<file path="config.mk">
export PLATFORM = ihp-sg13g2
export DESIGN_NAME = pmcc_trigger_generator
export DESIGN_NICKNAME = d
export VERILOG_FILES = /design/src/rtl/pmcc_pkg.sv /design/src/rtl/pmcc_sync_edge_detector.sv /design/src/rtl/pmcc_trigger_generator.sv
export SDC_FILE = /design/constraint.sdc
export NUM_CORES = 1
export LEC_CHECK = 0
export ABC_AREA = 1
export BUFFER_PORTS_ARGS = -buffer_cell sg13g2_buf_1
export CAP_MARGIN = 10
export CELL_PAD_IN_SITES_DETAIL_PLACEMENT = 1
export CELL_PAD_IN_SITES_GLOBAL_PLACEMENT = 1
export CORE_UTILIZATION = 34
export DETAILED_ROUTE_END_ITERATION = 7
export PLACE_DENSITY = 0.67
export SYNTH_ARGS = -nofsm -noshare
export SYNTH_HDL_FRONTEND = slang
export SYNTH_SLANG_ARGS = --single-unit
</file>
<file path="constraint.sdc">
create_clock -name clk -period 3.9 [get_ports clk]
set_clock_uncertainty 0.2 [all_clocks]
set_input_delay 0.585 -clock clk [delete_from_list [all_inputs] [get_ports clk]]
set_output_delay 0.585 -clock clk [all_outputs]
set_load 0.01 [all_outputs]
</file>
<file path="src/rtl/pmcc_pkg.sv">
// Shared types for the PMC coprocessor trigger generator.
//   pmcc_trig_mode_t  : operating mode selected by the control registers
//   pmcc_trig_state_t : trigger generator FSM state
//   decode_mode()     : maps the raw 2-bit mode field (3 aliases one-shot)
package pmcc_pkg;

    typedef enum logic [1:0] {
        MODE_ONESHOT  = 2'd0,
        MODE_PERIODIC = 2'd1,
        MODE_EXTERNAL = 2'd2
    } pmcc_trig_mode_t;

    typedef enum logic [2:0] {
        ST_IDLE      = 3'd0,
        ST_DELAY     = 3'd1,
        ST_PERIOD    = 3'd2,
        ST_EXT_WAIT  = 3'd3,
        ST_EXT_DELAY = 3'd4
    } pmcc_trig_state_t;

    function automatic pmcc_trig_mode_t decode_mode(input logic [1:0] raw);
        pmcc_trig_mode_t m;
        case (raw)
            2'd1:    m = MODE_PERIODIC;
            2'd2:    m = MODE_EXTERNAL;
            default: m = MODE_ONESHOT;
        endcase
        return m;
    endfunction

endpackage

</file>
<file path="src/rtl/pmcc_sync_edge_detector.sv">
// Synchronizes an asynchronous level into clk and flags its rising edge.
//   clk, rst  : block clock, async active-high reset
//   i_din     : asynchronous input level
//   o_rise    : one-cycle pulse when the synchronized level goes 0 -> 1
module pmcc_sync_edge_detector #(
    parameter int unsigned SYNC_STAGES = 2
) (
    input  logic clk,
    input  logic rst,
    input  logic i_din,
    output logic o_rise
);

    logic [SYNC_STAGES-1:0] r_sync;
    logic                   r_hist;

    // Synchronizer chain plus one history flop for edge detection
    always_ff @(posedge clk or posedge rst) begin
        if (rst) begin
            r_sync <= '0;
            r_hist <= 1'b0;
        end else begin
            r_sync <= {r_sync[SYNC_STAGES-2:0], i_din};
            r_hist <= r_sync[SYNC_STAGES-1];
        end
    end

    assign o_rise = r_sync[SYNC_STAGES-1] & ~r_hist;

endmodule

</file>
<file path="src/rtl/pmcc_trigger_generator.sv">
// Generates the single-cycle trigger that releases a PMC wait instruction.
// Modes: one-shot delayed, periodic burst, synchronized external event.
//   clk, rst       : block clock, async active-high reset
//   start, stop    : arm (samples configuration) / abort pulses
//   mode, delay, period, burst_len : configuration, captured on accepted start
//   ext_event      : asynchronous external event (rising edge used)
//   trigger        : one-cycle pulse to the wait logic
//   busy           : high whenever the FSM is not IDLE
//   trigger_count  : triggers since the last start, saturating
module pmcc_trigger_generator
    import pmcc_pkg::*;
#(
    parameter int unsigned CNT_WIDTH   = 16,
    parameter int unsigned BURST_WIDTH = 8,
    parameter int unsigned SYNC_STAGES = 2
) (
    input  logic                   clk,
    input  logic                   rst,
    input  logic                   start,
    input  logic                   stop,
    input  logic [1:0]             mode,
    input  logic [CNT_WIDTH-1:0]   delay,
    input  logic [CNT_WIDTH-1:0]   period,
    input  logic [BURST_WIDTH-1:0] burst_len,
    input  logic                   ext_event,
    output logic                   trigger,
    output logic                   busy,
    output logic [BURST_WIDTH-1:0] trigger_count
);

    pmcc_trig_state_t       r_state, w_state_nxt;
    pmcc_trig_mode_t        r_mode, w_start_mode;
    logic [CNT_WIDTH-1:0]   r_cnt, w_cnt_nxt;
    logic [CNT_WIDTH-1:0]   r_delay, r_period_m1;
    logic [BURST_WIDTH-1:0] r_burst, r_tcount;
    logic                   r_trig, r_busy;
    logic                   w_trig_nxt, w_busy_nxt;
    logic                   w_rise, w_accept, w_fire, w_last;

    pmcc_sync_edge_detector #(
        .SYNC_STAGES (SYNC_STAGES)
    ) u_ext_sync (
        .clk    (clk),
        .rst    (rst),
        .i_din  (ext_event),
        .o_rise (w_rise)
    );

    assign w_start_mode = decode_mode(mode);
    assign w_accept     = (r_state == ST_IDLE) & start & ~stop;
    // A stop in the trigger cycle cancels the pulse already scheduled
    assign w_fire       = r_trig & ~stop;
    // The trigger firing now is the last one of a finite burst
    assign w_last       = (r_burst != '0) &&
                          ((r_tcount + BURST_WIDTH'(1)) == r_burst);

    // State register
    always_ff @(posedge clk or posedge rst) begin
        if (rst) r_state <= ST_IDLE;
        else     r_state <= w_state_nxt;
    end

    // Next-state and counter logic; a counter value of 0 is the trigger cycle
    always_comb begin
        w_state_nxt = r_state;
        w_cnt_nxt   = r_cnt;
        if (stop) begin
            w_state_nxt = ST_IDLE;
            w_cnt_nxt   = '0;
        end else begin
            case (r_state)
                ST_IDLE: begin
                    if (start) begin
                        w_state_nxt = (w_start_mode == MODE_EXTERNAL) ? ST_EXT_WAIT : ST_DELAY;
                        w_cnt_nxt   = delay;
                    end
                end
                ST_DELAY: begin
                    if (r_cnt == '0) begin
                        if ((r_mode == MODE_ONESHOT) || w_last) begin
                            w_state_nxt = ST_IDLE;
                        end else begin
                            w_state_nxt = ST_PERIOD;
                            w_cnt_nxt   = r_period_m1;
                        end
                    end else begin
                        w_cnt_nxt = r_cnt - CNT_WIDTH'(1);
                    end
                end
                ST_PERIOD: begin
                    if (r_cnt == '0) begin
                        if (w_last) w_state_nxt = ST_IDLE;
                        else        w_cnt_nxt   = r_period_m1;
                    end else begin
                        w_cnt_nxt = r_cnt - CNT_WIDTH'(1);
                    end
                end
                ST_EXT_WAIT: begin
                    if (w_rise) begin
                        w_state_nxt = ST_EXT_DELAY;
                        w_cnt_nxt   = r_delay;
                    end
                end
                ST_EXT_DELAY: begin
                    // Edges seen here are dropped: only EXT_WAIT looks at w_rise
                    if (r_cnt == '0) w_state_nxt = w_last ? ST_IDLE : ST_EXT_WAIT;
                    else             w_cnt_nxt   = r_cnt - CNT_WIDTH'(1);
                end
                default: begin
                    w_state_nxt = ST_IDLE;
                    w_cnt_nxt   = '0;
                end
            endcase
        end
    end

    // Output decode on the next state so trigger/busy line up with it
    always_comb begin
        w_trig_nxt = 1'b0;
        w_busy_nxt = (w_state_nxt != ST_IDLE);
        if ((w_state_nxt == ST_DELAY) || (w_state_nxt == ST_PERIOD) ||
            (w_state_nxt == ST_EXT_DELAY)) begin
            w_trig_nxt = (w_cnt_nxt == '0);
        end
    end

    // Counter, captured configuration, outputs and trigger count
    always_ff @(posedge clk or posedge rst) begin
        if (rst) begin
            r_cnt       <= '0;
            r_mode      <= MODE_ONESHOT;
            r_delay     <= '0;
            r_period_m1 <= '0;
            r_burst     <= '0;
            r_tcount    <= '0;
            r_trig      <= 1'b0;
            r_busy      <= 1'b0;
        end else begin
            r_cnt  <= w_cnt_nxt;
            r_trig <= w_trig_nxt;
            r_busy <= w_busy_nxt;
            if (w_accept) begin
                r_mode      <= w_start_mode;
                r_delay     <= delay;
                r_period_m1 <= (period == '0) ? '0 : period - CNT_WIDTH'(1);
                r_burst     <= burst_len;
                r_tcount    <= '0;
            end else if (w_fire && (r_tcount != '1)) begin
                r_tcount <= r_tcount + BURST_WIDTH'(1);
            end
        end
    end

    assign trigger       = w_fire;
    assign busy          = r_busy;
    assign trigger_count = r_tcount;

endmodule

</file>
==> results_dict.tcl, run 1 <==
set metrics [dict create \
    p_comb_share_pct 21.5 \
    p_sw_share_pct 25.59 \
    yosys_warnings 1 \
    routed_via_density 5.950 \
    cts_sinks 74 \
    drc_errors 0 \
    path_cells "nor2_2, nand4_1, nor3_2, nand4_1, buf_1, nor3_2, nand3_1, nor2_2, nand2_2, buf_1, buf_1, nand3_1, nand2b_1, nor2b_1, a21oi_1, nor2_2, nand2_1, nor2_1, nand2_1, nor2_1" \
    startpoint_type "register" \
    path_class "register to register" \
    clk_pin_slew_ns 0.03 \
    die_area_sq_um 37120 \
    slew_viol_final 0 \
    hpwl_mm 15.09 \
    cts_buffer_depth 2 \
    timing.final.crit_period_ns 3.026 \
    wl_per_cell_microns 26.19 \
    startpoint "r_cnt[0]" \
    grtUsageTotal_pct 6.923 \
    htree_num_levels 4 \
    die_w_microns 192.7 \
    holdWs_ns -0.001259 \
    max_stage_delay_ns 0.25 \
    timing.rr.start "r_cnt[0]" \
    critical-path-slowest-cell "nand4_1" \
    antenna_found_initial 0 \
    drtIter0Drc 171 \
    clock_latency_ns 0.30 \
    nNetsFinal 743 \
    worst_pin_slew_ns 0.5105 \
    syn-num-nets 649 \
    start_util_pct 34.74 \
    rsz0062_at_grt "false" \
    avgSynthCellArea_sq_um 14.04 \
    power.density_nw_per_um2 292.7 \
    drive_gt1_share_pct 10.29 \
    diodes 0 \
    violations "hold timing, fanout limit" \
    relSlewSlack_pct 79.64 \
    coreArea_sq_um 24330 \
    synth-seq-area-share_pct 42.90 \
    cts_setup_buffers 0 \
    setup_viol 0 \
    p_int_mw 2.107 \
    cts_tree "built" \
    power_leakage_nw 898.1 \
    peakVddDrop_uv 5634 \
    gp_congestion 0.5020 \
    gr-total-overflow 0 \
    required_ns 3.86 \
    worstPathArrival_ns 2.99 \
    synth-main-ff-cell "dfrbpq_1" \
    port_buffers 56 \
    hold_viol_final 1 \
    grt_pass1_wl_mm 29.43 \
    pwr-share-clk_pct 31.1 \
    crit_fanout 8 \
    die_h_microns 192.7 \
    ant_nets 0 \
    wl_metal3_mm 9.262 \
    switchingPower_mw 0.7249 \
    ios 57 \
    wirelength_mm 18.33 \
    grt_pass1_vias 4729 \
    fin_crit_sh_pct 77.59 \
    ys_seq_elements 74 \
    synthCells 602 \
    ctsHoldBuffers 0 \
    cts_inserted_buffers 17 \
    min_path_type "register to register" \
    tapCellCount 0 \
    p_seq_share_pct 47.3 \
    critPathCaptureType "register" \
    maxCapViolations 0 \
    area_delta_synth_final_pct 14.51 \
    num_vias 4165 \
    num_rows 41 \
    clock-root-buffer "buf_8" \
    setup_tns_ns 0 \
    cts_resized 0 \
    max_freq_mhz 330.5 \
    metal4_length_microns 79 \
    grt_max_degree 17 \
    metal2Wirelength_mm 8.991 \
    synth_cell_types 31 \
    dr.pass1.iters 5 \
    netlist_area_sq_um 8451 \
    hold_path_startpoint "u_ext_sync.r_sync[0]" \
    finalPower_mw 2.833 \
    outcome "complete, but fails checks" \
    drv_fanout 1 \
]
[flip-flops by register name, summed over array words and instances (netlist names)]
signal / cells
r_cnt: 16
r_delay: 16
r_period_m1: 16
r_burst: 8
trigger_count: 8
r_state: 3
r_mode: 2
u_ext_sync.r_sync: 2
busy: 1
r_trig: 1
u_ext_sync.r_hist: 1
[placed cells by master (no fill, tap or decap), types with 6 or more instances in the layout]
| cell | instances |
|---|---|
| xnor2_1 | 18 |
| buf_16 | 16 |
| a21oi_2 | 8 |
| nor2_2 | 15 |
| a22oi_1 | 12 |
| nand3_1 | 40 |
| buf_1 | 94 |
| nor3_1 | 11 |
| nand2b_1 | 13 |
| nor3_2 | 6 |
| o21ai_1 | 59 |
| dfrbpq_1 | 74 |
| a21oi_1 | 24 |
| mux2_1 | 19 |
| nand2_2 | 14 |
| nand2_1 | 128 |
| nor2b_1 | 7 |
| inv_1 | 77 |
| nor2_1 | 36 |
[path summary, 6_finish.rpt]
kind / cells past startpoint / end / slack [ns]
setup / recovery: 20 / r_trig / 0.87
hold / removal: 0 / u_ext_sync.r_sync[1] / -0.001
setup reg to reg: 20 / r_trig / 0.87
hold reg to reg: 0 / u_ext_sync.r_sync[1] / -0.001
max in group asynchronous: 5 / r_delay[5] / 2.33
min in group asynchronous: 2 / trigger_count[3] / 0.48
[worst max-delay path: cells and delay by family (launching register included)]
kind / cells / cell delay (ns)
AND/OR/NAND/NOR: 16 / 1.91
buffers and inverters: 3 / 0.48
flip-flops: 1 / 0.20
AO/OA/AOI/OAI: 1 / 0.10
[synth_stat cells, types with 9 or more instances]
master    count  area share, %
a21oi_1      24            2.6
a22oi_1      12            1.5
buf_1         9           0.77
dfrbpq_1     74             43
inv_1        71            4.6
mux2_1       19            4.1
nand2_1     128             11
nand2_2      14            1.8
nand2b_1     13            1.4
nand3_1      40            4.3
nor2_1       36            3.1
nor2_2       15            1.9
nor3_1       11            1.2
o21ai_1      59            6.3
xnor2_1      18            3.1
[area by class of cell]
class / instances / area (sq um)
Clock inverter: 6 / 32.66
Timing Repair Buffer: 94 / 682.2
Fill cell: 1771 / 14650
Sequential cell: 74 / 3625
Inverter: 74 / 408.2
Multi-Input combinational cell: 435 / 4180
Clock buffer: 17 / 749.3
[logic make-up (layout without fill, tap and decap cells)]
logic type | count (synthesis) | in the layout | synth area share (%)
flip-flops | 74 | 74 | 42.90
XOR/XNOR | 21 | 21 | 3.607
multiplexers | 19 | 19 | 4.079
AND/OR/NAND/NOR | 287 | 287 | 29.09
buffers and inverters | 93 | 191 | 7.643
AO/OA/AOI/OAI | 108 | 108 | 12.68
[per-stage QoR]
stage	instance area, sq um	hold WS [ns]	util, %	setup slack [ns]	instances
detailed placement	8896	-0.007648	36.57	0.7903	677
floorplan	8451	-0.01642	-	1.305	602
global placement	8896	-0.007243	36.57	0.9771	677
global route	9678	0.008925	39.79	0.5860	700
finish	9678	-0.001259	39.79	0.8741	700
CTS	9678	0.00004879	39.79	0.8856	700
[power groups by stage]
stage          sequential, mW  combinational (mW)  clock (mW)
2_1_floorplan            1.32               0.468           0
3_3_place_gp             1.35               0.594           0
5_1_grt                  1.36               0.692       0.925
3_5_place_dp             1.35               0.607           0
6_report                 1.34               0.610       0.882
4_1_cts                  1.34               0.614       0.894
[metal layers]
metal   share of wire (%)  vias to the layer above  global-route usage [%]
Metal1                  -                     2221                       -
Metal2                 49                     1923                   15.27
Metal3                 51                       21                   12.56
Metal4               0.43                        0                 0.04807
Metal5                  0                        -                       0
(Power assumes the default switching activity.)
==> run 2, diff against run 1 <==
--- a/config.mk
+++ b/config.mk
@@ -12,7 +12,7 @@
 export CELL_PAD_IN_SITES_GLOBAL_PLACEMENT = 1
 export CORE_UTILIZATION = 34
 export DETAILED_ROUTE_END_ITERATION = 7
-export PLACE_DENSITY = 0.67
+export PLACE_DENSITY = 0.7
 export SYNTH_ARGS = -nofsm -noshare
 export SYNTH_HDL_FRONTEND = slang
 export SYNTH_SLANG_ARGS = --single-unit
==> constraint.sdc (replaced) <==
create_clock -name clk -period 2.5 [get_ports clk]
set_clock_uncertainty 0.2 [all_clocks]
set_input_delay 0.375 -clock clk [delete_from_list [all_inputs] [get_ports clk]]
set_output_delay 0.375 -clock clk [all_outputs]
set_load 0.01 [all_outputs]
==> results_dict.tcl, run 2 (synthesized netlist as in run 1, its figures left out) <==
set metrics [dict create \
    outcome "complete, but fails checks" \
    violations "hold timing, fanout limit" \
    ff2ff_setup_slack_ns 0.08 \
    timing.final.crit_period_ns 2.424 \
    port_buffers 56 \
    dr.pass1.iters 4 \
    cp_common_cell "nor2_2" \
    start_util_pct 34.74 \
    clock-root-buffer "buf_8" \
    antenna_found_initial 0 \
    rsz0062_at_grt "true" \
    peakVddDrop_uv 14010 \
    relSlewSlack_pct 85.92 \
    critPathCaptureType "register" \
    die_h_microns 192.7 \
    final_cell_mix "nand2_1 (121), buf_1 (119), inv_1 (77), dfrbpq_1 (71), o21ai_1 (59)" \
    maxCapViolations 0 \
    startpoint_type "register" \
    drtIter0Drc 180 \
    area_delta_synth_final_pct 19.75 \
    power_leakage_nw 868.6 \
    wl_per_cell_microns 26.02 \
    clk_pin_slew_ns 0.03 \
    ant_nets 0 \
    path_class "register to register" \
    routed_via_density 5.733 \
    grt_max_degree 17 \
    max_freq_mhz 412.5 \
    grtUsageTotal_pct 7.143 \
    hold_viol_final 1 \
    layout_commonest_cell "nand2_1" \
    cts_inserted_buffers 17 \
    worst_pin_slew_ns 0.3531 \
    cts_buffer_depth 2 \
    coreArea_sq_um 24330 \
    finalPower_mw 4.533 \
    nNetsFinal 784 \
    cts_sinks 74 \
    max_stage_delay_ns 0.20 \
    crit_fanout 7 \
    drive_gt1_share_pct 14.04 \
    gr-total-overflow 0 \
    path_cells "nor2_2, nand4_1, nor3_2, nand4_1, buf_4, nor3_2, nand3_1, buf_4, nor2_2, nand2_2, buf_4, nor2_2, buf_1, nand2_1, nor2b_2, a21oi_2, nor2_2, nand2_1, nor2_1, nand2_1, nor2_2" \
    wirelength_mm 19.28 \
    whs_path_depth 0 \
    fin_crit_sh_pct 96.97 \
    tapCellCount 0 \
    min_path_type "register to register" \
    holdWs_ns -0.003293 \
    hpwl_mm 15.43 \
    diodes 0 \
    biggestRegsByFlops "r_cnt (16), r_delay (16), r_period_m1 (16)" \
    drv_fanout 1 \
    ios 57 \
    power.density_nw_per_um2 447.9 \
    grt_pass1_wl_mm 30.22 \
    rr_worst_depth 21 \
    cts_tree "built" \
    nFillCells 1780 \
    num_vias 4248 \
    setup_tns_ns 0 \
    setup_viol 0 \
    die_w_microns 192.7 \
    gp_congestion 0.5066 \
    required_ns 2.48 \
    worstPathArrival_ns 2.41 \
    htree_num_levels 4 \
    slew_viol_final 0 \
    drc_errors 0 \
    critical-path-slowest-cell "dfrbpq_2" \
    num_rows 41 \
    die_area_sq_um 37120 \
    grt_pass1_vias 4758 \
    clock_latency_ns 0.30 \
]
[run 2: final cells by class]
class	instances	area (sq um)	area share [%]
clock buffer	17	749.3	7.404
sequential	74	3631	35.87
clock inverter	6	32.66	0.3227
inverter	74	408.2	4.034
timing repair buffer	135	1063	10.51
multi-input combinational	435	4237	41.86
[run 2: what timing repair did]
item                       4_1_cts  5_1_grt
cloned                           0        0
hold buffers                     1        0
setup buffers                    3       13
hold endpoints to repair         1        0
pin swaps                        3       10
setup endpoints to repair        1       13
resized for setup                2       23
[run 2: worst max-delay path, delay by kind of cell, from the launching register on]
kind                   cells  cell delay [ns]
AND/OR/NAND/NOR           16             1.41
buffers and inverters      4             0.45
flip-flops                 1             0.20
AO/OA/AOI/OAI              1             0.07
[run 2: path summary, 6_finish.rpt]
kind                                       from                   end
max                                    r_cnt[0]                r_trig
min                        u_ext_sync.r_sync[0]  u_ext_sync.r_sync[1]
max reg2reg                            r_cnt[0]                r_trig
min reg2reg                u_ext_sync.r_sync[0]  u_ext_sync.r_sync[1]
max in group asynchronous                   rst           r_delay[15]
min in group asynchronous                   rst      trigger_count[4]
[run 2: metrics by stage]
step | instance area (sq um) | hold slack [ns] | util, % | std cells | setup slack, ns
6_report | 10120 | -0.003293 | 41.61 | 741 | 0.07583
4_1_cts | 9932 | 0.0004765 | 40.83 | 728 | 0.01463
3_5_place_dp | 9099 | -0.01400 | 37.41 | 701 | -0.1244
5_1_grt | 10120 | 0.005076 | 41.61 | 741 | -0.06969
3_3_place_gp | 9099 | -0.009446 | 37.41 | 701 | 0.02547
2_1_floorplan | 8451 | -0.01642 | - | 602 | 0.1149
[run 2: power by group]
part	internal [mW]	switching [mW]	total, mW
clock	0.964	0.419	1.38
sequential	1.96	0.135	2.09
combinational	0.435	0.622	1.06
[run 2: metal layers]
layer | up-vias | GRT usage, % | wire [microns]
Metal1 | 2298 | - | -
Metal2 | 1926 | 16.21 | 9746
Metal4 | 0 | 0 | 98
Metal3 | 24 | 12.65 | 9436
Metal5 | - | 0 | 0
